### config.mk
export PLATFORM = ihp-sg13g2
export DESIGN_NAME = alu_pipe
export DESIGN_NICKNAME = d
export VERILOG_FILES = /design/src/rtl/alu_pkg.sv /design/src/rtl/alu_mul_iter.sv /design/src/rtl/alu_pipe.sv
export SDC_FILE = /design/constraint.sdc
export NUM_CORES = 1
export LEC_CHECK = 0
export ABC_AREA = 1
export BUFFER_PORTS_ARGS = -buffer_cell sg13g2_buf_1
export CORE_MARGIN = 35
export CORE_UTILIZATION = 40
export DETAILED_ROUTE_END_ITERATION = 6
export PLACE_DENSITY = 0.66
export SLEW_MARGIN = 10
export SYNTH_ARGS = -nofsm -noshare
export SYNTH_HDL_FRONTEND = slang
export SYNTH_HIERARCHICAL = 1
export SYNTH_SLANG_ARGS = --single-unit
### constraint.sdc
create_clock -name clk -period 6.3 [get_ports clk]
set_input_delay 0.945 -clock clk [delete_from_list [all_inputs] [get_ports clk]]
set_output_delay 0.945 -clock clk [all_outputs]
set_load 0.1 [all_outputs]
### src/rtl/alu_pkg.sv
// Shared opcode and state definitions for the pipelined ALU and its testbench.
package alu_pkg;

    localparam int OPW_DEF = 4;

    typedef enum logic [OPW_DEF-1:0] {
        OP_ADD  = 4'd0,
        OP_SUB  = 4'd1,
        OP_AND  = 4'd2,
        OP_OR   = 4'd3,
        OP_XOR  = 4'd4,
        OP_SLL  = 4'd5,
        OP_SRL  = 4'd6,
        OP_SRA  = 4'd7,
        OP_SLT  = 4'd8,
        OP_SLTU = 4'd9,
        OP_MUL  = 4'd10
    } alu_op_e;

    typedef enum logic {
        IDLE = 1'b0,
        MUL  = 1'b1
    } alu_state_e;

endpackage

### src/rtl/alu_mul_iter.sv
// Iterative shift-add multiplier, one multiplier bit per cycle; built only with ALU_MUL_EN.
// done rises XLEN cycles after start and stays high until the next start.
`ifdef ALU_MUL_EN
module alu_mul_iter #(
    parameter int XLEN = 32
) (
    input  logic            clk,
    input  logic            rst,
    input  logic            start,
    input  logic [XLEN-1:0] a,
    input  logic [XLEN-1:0] b,
    output logic            done,
    output logic [XLEN-1:0] product
);
    localparam int CW = $clog2(XLEN);

    logic [XLEN-1:0] mcand;
    logic [XLEN-1:0] mplier;
    logic [CW-1:0]   cnt;
    logic            busy;

    always_ff @(posedge clk or negedge rst) begin
        if (!rst) begin
            product <= '0;
            mcand   <= '0;
            mplier  <= '0;
            cnt     <= '0;
            busy    <= 1'b0;
            done    <= 1'b0;
        end else if (start) begin
            product <= '0;
            mcand   <= a;
            mplier  <= b;
            cnt     <= '0;
            busy    <= 1'b1;
            done    <= 1'b0;
        end else if (busy) begin
            if (mplier[0]) begin
                product <= product + mcand;
            end
            mcand  <= mcand << 1;
            mplier <= mplier >> 1;
            cnt    <= cnt + 1'b1;
            if (cnt == CW'(XLEN - 1)) begin
                busy <= 1'b0;
                done <= 1'b1;
            end
        end
    end

endmodule
`endif

### src/rtl/alu_pipe.sv
// XLEN-wide integer ALU with valid/ready on both sides and a registered result.
// Define ALU_MUL_EN to build the iterative multiplier; otherwise opcode 10 is illegal.
module alu_pipe
    import alu_pkg::*;
#(
    parameter int XLEN = 32,
    parameter int OPW  = 4
) (
    input  logic            clk,
    input  logic            rst,
    input  logic            in_valid,
    output logic            in_ready,
    input  logic [OPW-1:0]  instr,
    input  logic [XLEN-1:0] op1,
    input  logic [XLEN-1:0] op2,
    output logic            out_valid,
    input  logic            out_ready,
    output logic [XLEN-1:0] result,
    output logic [OPW-1:0]  instr_exec,
    output logic            illegal,
    output logic            zero
);
    localparam int SHW = $clog2(XLEN);

    logic            accept;
    logic            can_load;
    logic [XLEN-1:0] alu_res;
    logic            alu_ill;
    logic [SHW-1:0]  shamt;

    assign shamt    = op2[SHW-1:0];
    assign can_load = !out_valid || out_ready;
    assign accept   = in_valid && in_ready;

`ifdef ALU_MUL_EN
    alu_state_e      state;
    logic            is_mul;
    logic            mul_done;
    logic [XLEN-1:0] mul_prod;

    assign is_mul   = (instr == OPW'(OP_MUL));
    assign in_ready = rst && (state == IDLE) && can_load;

    alu_mul_iter #(.XLEN(XLEN)) u_mul (
        .clk     (clk),
        .rst     (rst),
        .start   (accept && is_mul),
        .a       (op1),
        .b       (op2),
        .done    (mul_done),
        .product (mul_prod)
    );
`else
    assign in_ready = rst && can_load;
`endif

    // MUL decodes as legal here; its value comes from the multiplier, not this mux.
    always_comb begin
        alu_res = '0;
        alu_ill = 1'b0;
        case (instr)
            OPW'(OP_ADD):  alu_res = op1 + op2;
            OPW'(OP_SUB):  alu_res = op1 - op2;
            OPW'(OP_AND):  alu_res = op1 & op2;
            OPW'(OP_OR):   alu_res = op1 | op2;
            OPW'(OP_XOR):  alu_res = op1 ^ op2;
            OPW'(OP_SLL):  alu_res = op1 << shamt;
            OPW'(OP_SRL):  alu_res = op1 >> shamt;
            OPW'(OP_SRA):  alu_res = $signed(op1) >>> shamt;
            OPW'(OP_SLT):  alu_res = {{(XLEN-1){1'b0}}, ($signed(op1) < $signed(op2))};
            OPW'(OP_SLTU): alu_res = {{(XLEN-1){1'b0}}, (op1 < op2)};
`ifdef ALU_MUL_EN
            OPW'(OP_MUL):  alu_res = '0;
`endif
            default:       alu_ill = 1'b1;
        endcase
    end

    always_ff @(posedge clk or negedge rst) begin
        if (!rst) begin
`ifdef ALU_MUL_EN
            state      <= IDLE;
`endif
            out_valid  <= 1'b0;
            result     <= '0;
            instr_exec <= '0;
            illegal    <= 1'b0;
            zero       <= 1'b1;
        end else begin
            if (out_valid && out_ready) begin
                out_valid <= 1'b0;
            end
`ifdef ALU_MUL_EN
            if (state == MUL) begin
                // Finished product waits here until the output slot is free.
                if (mul_done && can_load) begin
                    out_valid  <= 1'b1;
                    result     <= mul_prod;
                    instr_exec <= OPW'(OP_MUL);
                    illegal    <= 1'b0;
                    zero       <= (mul_prod == '0);
                    state      <= IDLE;
                end
            end else if (accept) begin
                if (is_mul) begin
                    state <= MUL;
                end else begin
                    out_valid  <= 1'b1;
                    result     <= alu_res;
                    instr_exec <= instr;
                    illegal    <= alu_ill;
                    zero       <= (alu_res == '0);
                end
            end
`else
            if (accept) begin
                out_valid  <= 1'b1;
                result     <= alu_res;
                instr_exec <= instr;
                illegal    <= alu_ill;
                zero       <= (alu_res == '0);
            end
`endif
        end
    end

endmodule

==> reports/metrics.yaml, run 1 <==
outcome:
  status: "complete, no violations"
timing:
  tns_ns: 0
  rsz0062_at_grt: "no"
  setup_violations: 0
  fin_crit_ns: 4.572
  max_clock_freq_mhz: 218.7
  fin_crit_sh: 0.7257
  fanout_violations: 0
  setup_ws_ns: 1.728
  hold_ws_ns: 0.2873
  tightest_slew_ns: 0.4616
  skew_ns: 0.002925
  slew_headroom: 0.8159
  finalHoldViolCount: 0
  maxSlewViolCount: 0
die:
  taps: 0
  initial_utilization: 0.4128
  dieArea_um2: 70080
  rows: 50
  fp.dieW_um: 264.7
  pin_count: 112
  core_region_area_um2: 36740
  die_h_um: 264.7
setup_path:
  slowest_delay_ns: 0.16
  critical_path_class: "input port to flop"
  start_kind: "input port"
  worstPathArrival_ns: 4.63
  cp_slowest_cell: "buf_1"
  cp_data_required_time_ns: 6.36
  crit_path_end_kind: "flop"
  path_max_fanout: 8
  worst-path-buf-inv: 6
  cpLargestDelayFamily: "simple AND/OR/NAND/NOR gates"
final_layout:
  num_antenna_cells: 0
  ff_latch_area_um2: 1911
  area_delta_synth_final_pct: 5.048
  multi_input_area_um2: 11170
  layout-drive-gt1-share: 0.06265
  n_fill_cell: 2532
  finalNetCount: 1749
synth:
  synthCells: 1542
  synth_top_area_frac: 0.1325
  ys.warnings.count: 3
  yosysUniqueCellTypes: 35
  syn_area_per_cell_um2: 9.837
  netlist_area_um2: 15170
  synthTopCellsByArea: "nand2_1 13%, dfrbpq_1 13%, a21oi_1 11%"
  synth_nets: 1614
  synth.ff_latch_count: 39
  seq_area_frac_synth: 0.1260
  synth_largest_area_cell: "nand2_1"
power:
  ir_worst_vdd_v: 0.001623
  p_leak_nw: 1324
  powerDensity_nw_per_um2: 72.30
  total_power_mw: 1.152
route:
  metal4_length_mm: 4.736
  wl_metal3_mm: 23.82
  drt_pre_antenna_iters: 5
  routed_wl_mm: 50.35
  vias: 11260
  drc: 0
  wl_per_cell_um: 30.04
  drtIter0Drc: 1163
  via_per_inst: 6.717
  metal2_length_mm: 20.90
  ant_nets: 0
global_route:
  grt_pass1_vias: 10630
  grt_max_degree: 9
  overflow: 0
  antenna_found_initial: 0
  grt_pass1_wl_mm: 74.10
  track_usage: 0.09204
clock_network:
  cts_root_buffer: "buf_8"
  clk_latency_ns: 0.17
  ctsResizeCount: 0
  htree_levels: 3
  cts_buffers: 9
  cts_tree: "built"
  cts.sinks: 39
  clkTransAtPathRegs_ns: 0.03
  clk_path_buf_depth: 2
  cts_setup_buffers: 0
  postCtsHoldBufs: 0
run:
  maxCapViolCount: 0
placed_design:
  place.gp.congestion: 0.6606
  hpwl_mm: 43.75
  dpl_worst_slack_ns: 1.619
  portBuffers: 111
hold_path:
  min_path_type: "flop to flop"
[cells by family after synthesis]
logic type | after synthesis | share of synthesized area
compound gates | 408 | 0.2601
xor+xnor | 15 | 0.01436
buf+inv | 284 | 0.1379
flops | 39 | 0.1260
mux | 40 | 0.04809
simple gates | 756 | 0.4136
[final timing paths]
path,start,endpoint,slack (ns),depth (start not counted)
min in group asynchronous,rst,result[6],1.17,1
max reg2reg,out_valid,result[6],4.58,8
min,instr_exec[1],instr_exec[1],0.29,2
max in group asynchronous,rst,result[24],4.11,5
min reg2reg,instr_exec[1],instr_exec[1],0.29,2
max,op2[0],zero,1.73,39
[synth_stat cells]
master and number:
a21o_1 12, a21oi_1 188, a21oi_2 1, a221oi_1 24, a22oi_1 36, and2_1 9
and3_1 3, buf_1 66, buf_16 1, buf_2 4, buf_4 4, buf_8 17
dfrbpq_1 39, inv_1 179, inv_2 12, inv_4 1, mux2_1 38, mux2_2 2
nand2_1 277, nand2_2 55, nand2b_1 32, nand2b_2 9, nand3_1 107, nand3b_1 6
nand4_1 17, nor2_1 190, nor2_2 12, nor2b_1 12, nor2b_2 4, nor3_1 15
nor4_1 7, o21ai_1 147, or2_1 1, xnor2_1 14, xor2_1 1
[metal layers]
layer | vias up | part of all wire | global-route usage
Metal1 | 5399 | - | -
Metal2 | 5123 | 0.42 | 0.1999
Metal3 | 672 | 0.47 | 0.1601
Metal4 | 63 | 0.094 | 0.008437
Metal5 | - | 0.018 | 0.003598
[metrics by stage]
step | std cells | instance area (µm²) | util
after global placement | 1666 | 15720 | 0.4278
final | 1676 | 15930 | 0.4337
after CTS | 1676 | 15930 | 0.4337
after global routing | 1676 | 15930 | 0.4337
after floorplan | 1542 | 15170 | -
after detailed placement | 1666 | 15720 | 0.4278
[where the power goes]
part           switching [mW]  internal [mW]
Combinational           0.433          0.143
Sequential             0.0138          0.390
Clock                  0.0656          0.105
[cell type report]
cell class / instances / area share
Inverter: 192 / 0.06730
Clock buffer: 9 / 0.01332
Multi-Input combinational cell: 1219 / 0.7007
Timing Repair Buffer: 216 / 0.09838
Sequential cell: 39 / 0.1199
Clock inverter: 1 / 0.0003416
[flip-flops by register name (all words and copies together) (netlist names)]
name / flops
illegal: 1
instr_exec: 4
result: 32
out_valid: 1
zero: 1
[worst reg2reg max path, delay by kind of cell (launching register included)]
| kind | cells | stage delay (ns) |
|---|---|---|
| and+or+nand+nor | 3 | 0.35 |
| DFF | 1 | 0.17 |
| muxes | 1 | 0.20 |
| buffers and inverters | 4 | 0.88 |
[cell usage in the layout (no fill, tap or decap), types with 2 or more instances in the layout]
master    synthesis  final
nor3_1           15     15
a221oi_1         24     24
nor2_2           12     12
nor4_1            7      7
a22oi_1          36     36
nor2_1          190    190
xnor2_1          14     14
nand3_1         107    107
nand4_1          17     17
inv_1           179    180
nand3b_1          6      6
nor2b_2           4      4
a21o_1           12     12
nand2b_1         32     32
mux2_1           38     38
nand2b_2          9      9
buf_1            66    216
nand2_2          55     55
and3_1            3      3
o21ai_1         147    147
nand2_1         277    277
dfrbpq_1         39     39
nor2b_1          12     12
mux2_2            2      2
inv_2            12     12
buf_8            17      9
a21oi_1         188    188
and2_1            9      9
(Power assumes the default switching activity.)
==> run 2, diff against run 1 <==
--- a/config.mk
+++ b/config.mk
@@ -10,7 +10,7 @@
 export CORE_MARGIN = 35
 export CORE_UTILIZATION = 40
 export DETAILED_ROUTE_END_ITERATION = 6
-export PLACE_DENSITY = 0.66
+export PLACE_DENSITY = 0.68
 export SLEW_MARGIN = 10
 export SYNTH_ARGS = -nofsm -noshare
 export SYNTH_HDL_FRONTEND = slang
==> constraint.sdc (replaced) <==
create_clock -name clk -period 3.8 [get_ports clk]
set_input_delay 0.57 -clock clk [delete_from_list [all_inputs] [get_ports clk]]
set_output_delay 0.57 -clock clk [all_outputs]
set_load 0.1 [all_outputs]
==> reports/metrics.yaml, run 2 (synthesized netlist as in run 1, its figures left out) <==
outcome:
  status: "complete, no violations"
die:
  pin_count: 112
  die_h_um: 264.7
  core_region_area_um2: 36740
  fp.dieW_um: 264.7
  taps: 0
  initial_utilization: 0.4128
  rows: 50
  dieArea_um2: 70080
global_route:
  track_usage: 0.09306
  antenna_found_initial: 0
  grt_max_degree: 9
  overflow: 0
  grt_pass1_wl_mm: 75.94
  grt_pass1_vias: 11330
placed_design:
  portBuffers: 111
  hpwl_mm: 44.73
  dp_cells: 1799
  dpl_worst_slack_ns: -0.1836
  placed_area_um2: 16860
  place.gp.congestion: 0.6546
route:
  ant_nets: 0
  drc: 0
  via_per_inst: 6.458
  metal2_length_mm: 21.45
  routed_wl_mm: 51.76
  wl_metal3_mm: 24.22
  drtIter0Drc: 1013
  wl_per_cell_um: 27.96
  drt_pre_antenna_iters: 5
  metal4_length_mm: 5.547
  vias: 11950
clock_network:
  clk_path_buf_depth: 2
  clk_latency_ns: 0.17
  clkTransAtPathRegs_ns: 0.03
  cts.sinks: 39
  cts_buffers: 9
  htree_levels: 3
  cts_tree: "built"
  cts_root_buffer: "buf_8"
timing:
  fin_crit_sh: 0.9746
  max_clock_freq_mhz: 270.0
  fanout_violations: 0
  maxSlewViolCount: 0
  setup_violations: 0
  setup_ws_ns: 0.09657
  slew_headroom: 0.8236
  skew_ns: 0.002095
  tns_ns: 0
  tightest_slew_ns: 0.4423
  rsz0062_at_grt: "yes"
  finalHoldViolCount: 0
  fin_crit_ns: 3.703
setup_path:
  cp_common_cell: "nand3_1"
  worst-path-buf-inv: 3
  cp_slowest_cell: "mux2_2"
  reg2reg_slack_ns: 2.04
  start_kind: "input port"
  critical_path_class: "input port to flop"
  worstPathArrival_ns: 3.76
  ff2ff_path_depth: 8
  crit_path_end_kind: "flop"
  slowest_delay_ns: 0.20
  path_max_fanout: 6
  cpLargestDelayFamily: "simple AND/OR/NAND/NOR gates"
  cp_data_required_time_ns: 3.86
  r2r_end: "result[7]"
  rr_startpoint: "out_valid"
final_layout:
  multi_input_area_um2: 11400
  ff_latch_area_um2: 1911
  area_delta_synth_final_pct: 18.03
  final_area_um2: 17900
  instances_no_fill: 1851
  n_fill_cell: 2455
  mostFrequentLayoutCell: "buf_1"
  layout_common_cells: "349 x buf_1, 260 x nand2_1, 185 x nor2_1"
  top_regs: "result x32, instr_exec x4"
  top_register: "result"
  largest_reg_flops: 32
  num_antenna_cells: 0
  layout-drive-gt1-share: 0.1097
  finalNetCount: 1924
power:
  powerDensity_nw_per_um2: 112.3
  p_leak_nw: 1229
  ir_worst_vdd_v: 0.003002
hold_path:
  worstHoldStart: "instr_exec[2]"
  hold_end: "instr_exec[2]"
  min_path_type: "flop to flop"
  hold_depth: 2
run:
  maxCapViolCount: 0
run 2: metal layers:
| layer | vias up | track usage | share of wire |
|---|---|---|---|
| Metal5 | - | 0.001134 | 0.011 |
| Metal3 | 730 | 0.1612 | 0.47 |
| Metal2 | 5430 | 0.2032 | 0.41 |
| Metal1 | 5750 | - | - |
| Metal4 | 44 | 0.01149 | 0.11 |
run 2: worst max path at each step:
stage	cells past startpoint	endpoint	slack, ns	from
after floorplan	40	zero	0.47	op2[1]
after global placement	35	zero	-0.18	op2[0]
after detailed placement	35	zero	-0.18	op2[0]
after CTS	35	zero	0.01	op2[0]
after global routing	47	zero	-0.16	op2[0]
final	37	zero	0.1	op2[0]
run 2: tightest hold or removal path, stage by stage, from the launching register on:
cell and delay [ns]:
dfrbpq_1 0.17, nand2_1 0.04, o21ai_1 0.04
run 2: per-stage QoR:
| step | hold WS [ns] | power (mW) | utilization |
|---|---|---|---|
| 2_1_floorplan | 0.5458 | 1.390 | - |
| 3_3_place_gp | 0.2801 | 1.656 | 0.4590 |
| 3_5_place_dp | 0.2830 | 1.668 | 0.4590 |
| 4_1_cts | 0.2924 | 1.958 | 0.4651 |
| 5_1_grt | 0.3129 | 2.116 | 0.4873 |
| 6_report | 0.2888 | 2.011 | 0.4873 |
run 2: power breakdown:
| group | internal [mW] | switching (mW) | total (mW) |
|---|---|---|---|
| Sequential | 0.647 | 0.0233 | 0.670 |
| Clock | 0.174 | 0.109 | 0.284 |
| Combinational | 0.305 | 0.751 | 1.06 |
run 2: final cells by class:
type | instances | share of cell area
multi-input cells | 1219 | 0.6366
repair buffers | 391 | 0.1837
flip-flops and latches | 39 | 0.1067
inverters | 192 | 0.06081
clock buffers | 9 | 0.01186
clock inverters | 1 | 0.0003040
run 2: timing repair:
item,CTS,global route
hold buffers,0,0
gates resized for setup,0,90
setup endpoints to repair,1,5
hold endpoints to repair,0,0
setup buffers,1,41
pin swaps,1,45
==> run 3, diff against run 2 <==
--- a/config.mk
+++ b/config.mk
@@ -10,7 +10,7 @@
 export CORE_MARGIN = 35
 export CORE_UTILIZATION = 40
 export DETAILED_ROUTE_END_ITERATION = 6
-export PLACE_DENSITY = 0.68
+export PLACE_DENSITY = 0.7
 export SLEW_MARGIN = 10
 export SYNTH_ARGS = -nofsm -noshare
 export SYNTH_HDL_FRONTEND = slang
==> reports/metrics.yaml, run 3 (synthesized netlist as in run 1, its figures left out) <==
global_route:
  overflow: 0
  track_usage: 0.09300
  antenna_found_initial: 0
  grt_pass1_wl_mm: 75.99
  grt_pass1_vias: 11320
  grt_max_degree: 9
clock_network:
  postCtsHoldBufs: 0
  cts.sinks: 39
  htree_levels: 3
  clkTransAtPathRegs_ns: 0.03
  cts_root_buffer: "buf_8"
  clk_path_buf_depth: 2
  clk_latency_ns: 0.17
  cts_tree: "built"
  cts_buffers: 9
placed_design:
  portBuffers: 111
  dpl_worst_slack_ns: -0.1022
  hpwl_mm: 44.45
  place.gp.congestion: 0.6664
  dp_cells: 1845
final_layout:
  multi_input_area_um2: 11350
  n_fill_cell: 2436
  ff_latch_area_um2: 1911
  area_delta_synth_final_pct: 19.14
  mostFrequentLayoutCell: "buf_1"
  top_regs: "result x32, instr_exec x4"
  num_antenna_cells: 0
  top_register: "result"
  postLayoutCoreUtil: 0.4919
  layout-drive-gt1-share: 0.1006
  finalNetCount: 1971
  instances_no_fill: 1898
  largest_reg_flops: 32
  layout_common_cells: "395 x buf_1, 267 x nand2_1, 183 x nor2_1"
route:
  via_per_inst: 6.371
  routed_wl_mm: 51.61
  wl_per_cell_um: 27.19
  drt_pre_antenna_iters: 5
  drtIter0Drc: 1072
  drc: 0
  vias: 12090
  ant_nets: 0
timing:
  skew_ns: 0.002576
  fin_crit_sh: 1.004
  rsz0062_at_grt: "yes"
  slew_headroom: 0.8212
  tightest_slew_ns: 0.4482
  fanout_violations: 0
  max_clock_freq_mhz: 262.2
  setup_violations: 1
  fin_crit_ns: 3.813
  finalHoldViolCount: 0
  hold_ws_ns: 0.2859
  setup_ws_ns: -0.01332
  maxSlewViolCount: 0
die:
  dieArea_um2: 70080
  initial_utilization: 0.4128
  rows: 50
  die_h_um: 264.7
  core_region_area_um2: 36740
  taps: 0
  pin_count: 112
  fp.dieW_um: 264.7
setup_path:
  worstPathArrival_ns: 3.87
  crit_path_end_kind: "flop"
  critical_path_class: "input port to flop"
  slowest_delay_ns: 0.16
  cp_common_cell: "buf_1"
  endpoint: "zero"
  reg2reg_slack_ns: 2.14
  r2r_end: "result[6]"
  path_max_fanout: 8
  cp_data_required_time_ns: 3.86
  startpoint: "op2[0]"
  start_kind: "input port"
  cp_slowest_cell: "mux2_1"
  ff2ff_path_depth: 8
  rr_startpoint: "out_valid"
hold_path:
  min_path_type: "flop to flop"
power:
  ir_worst_vdd_v: 0.003591
  p_leak_nw: 1221
  powerDensity_nw_per_um2: 111.5
run:
  maxCapViolCount: 0
outcome:
  failed_checks: "setup timing"
  status: "finished, violations left"
[run 3: changes by cell type in the layout (fill, tap and decap cells not counted), sizes merged]
cell,change
buf,+47
[run 3: critical path, delay by kind of cell]
| kind | cells | cell delay, ns |
|---|---|---|
| AO/OA/AOI/OAI | 4 | 0.35 |
| multiplexers | 2 | 0.32 |
| buffers and inverters | 16 | 1.11 |
| AND/OR/NAND/NOR | 21 | 1.53 |
[run 3: how the worst min path moves through the flow]
stage | endpoint | from | slack [ns] | cells after the start
finish | instr_exec[1] | instr_exec[1] | 0.29 | 2
global route | instr_exec[0] | instr_exec[0] | 0.31 | 2
CTS | instr_exec[3] | instr_exec[3] | 0.29 | 2
detailed placement | instr_exec[3] | instr_exec[3] | 0.28 | 2
global placement | instr_exec[0] | instr_exec[0] | 0.28 | 2
floorplan | illegal | illegal | 0.55 | 2
[run 3: area by class of cell]
class | count | share of cell area
timing repair buffer | 438 | 0.1944
multi-input combinational | 1219 | 0.6279
sequential | 39 | 0.1057
inverter | 192 | 0.05994
clock inverter | 1 | 0.0003012
clock buffer | 9 | 0.01175
[run 3: routing by layer]
layer   up-vias  GRT usage  wire length, µm
Metal4       49    0.01015             5494
Metal5        -  0.0003943              444
Metal1     5842          -                -
Metal2     5462     0.2047            21370
Metal3      739     0.1615            24300
[run 3: metrics by stage]
| step | area, µm² | total power [mW] | TNS [ns] |
|---|---|---|---|
| global placement | 17170 | 1.663 | -0.1055 |
| CTS | 17390 | 1.967 | 0 |
| finish | 18070 | 2.016 | -0.01332 |
| detailed placement | 17170 | 1.677 | -0.1022 |
| floorplan | 15170 | 1.390 | 0 |
| global route | 18070 | 2.126 | -0.2148 |
[run 3: power breakdown]
group | switching [mW] | internal, mW | total (mW)
clock | 0.109 | 0.174 | 0.284
combinational | 0.753 | 0.309 | 1.06
sequential | 0.0225 | 0.647 | 0.669
[run 3: timing repair]
| item | CTS | global route |
|---|---|---|
| hold endpoints to repair | 0 | 0 |
| setup buffers | 0 | 43 |
| setup endpoints to repair | 0 | 4 |
| resized for setup | 0 | 66 |
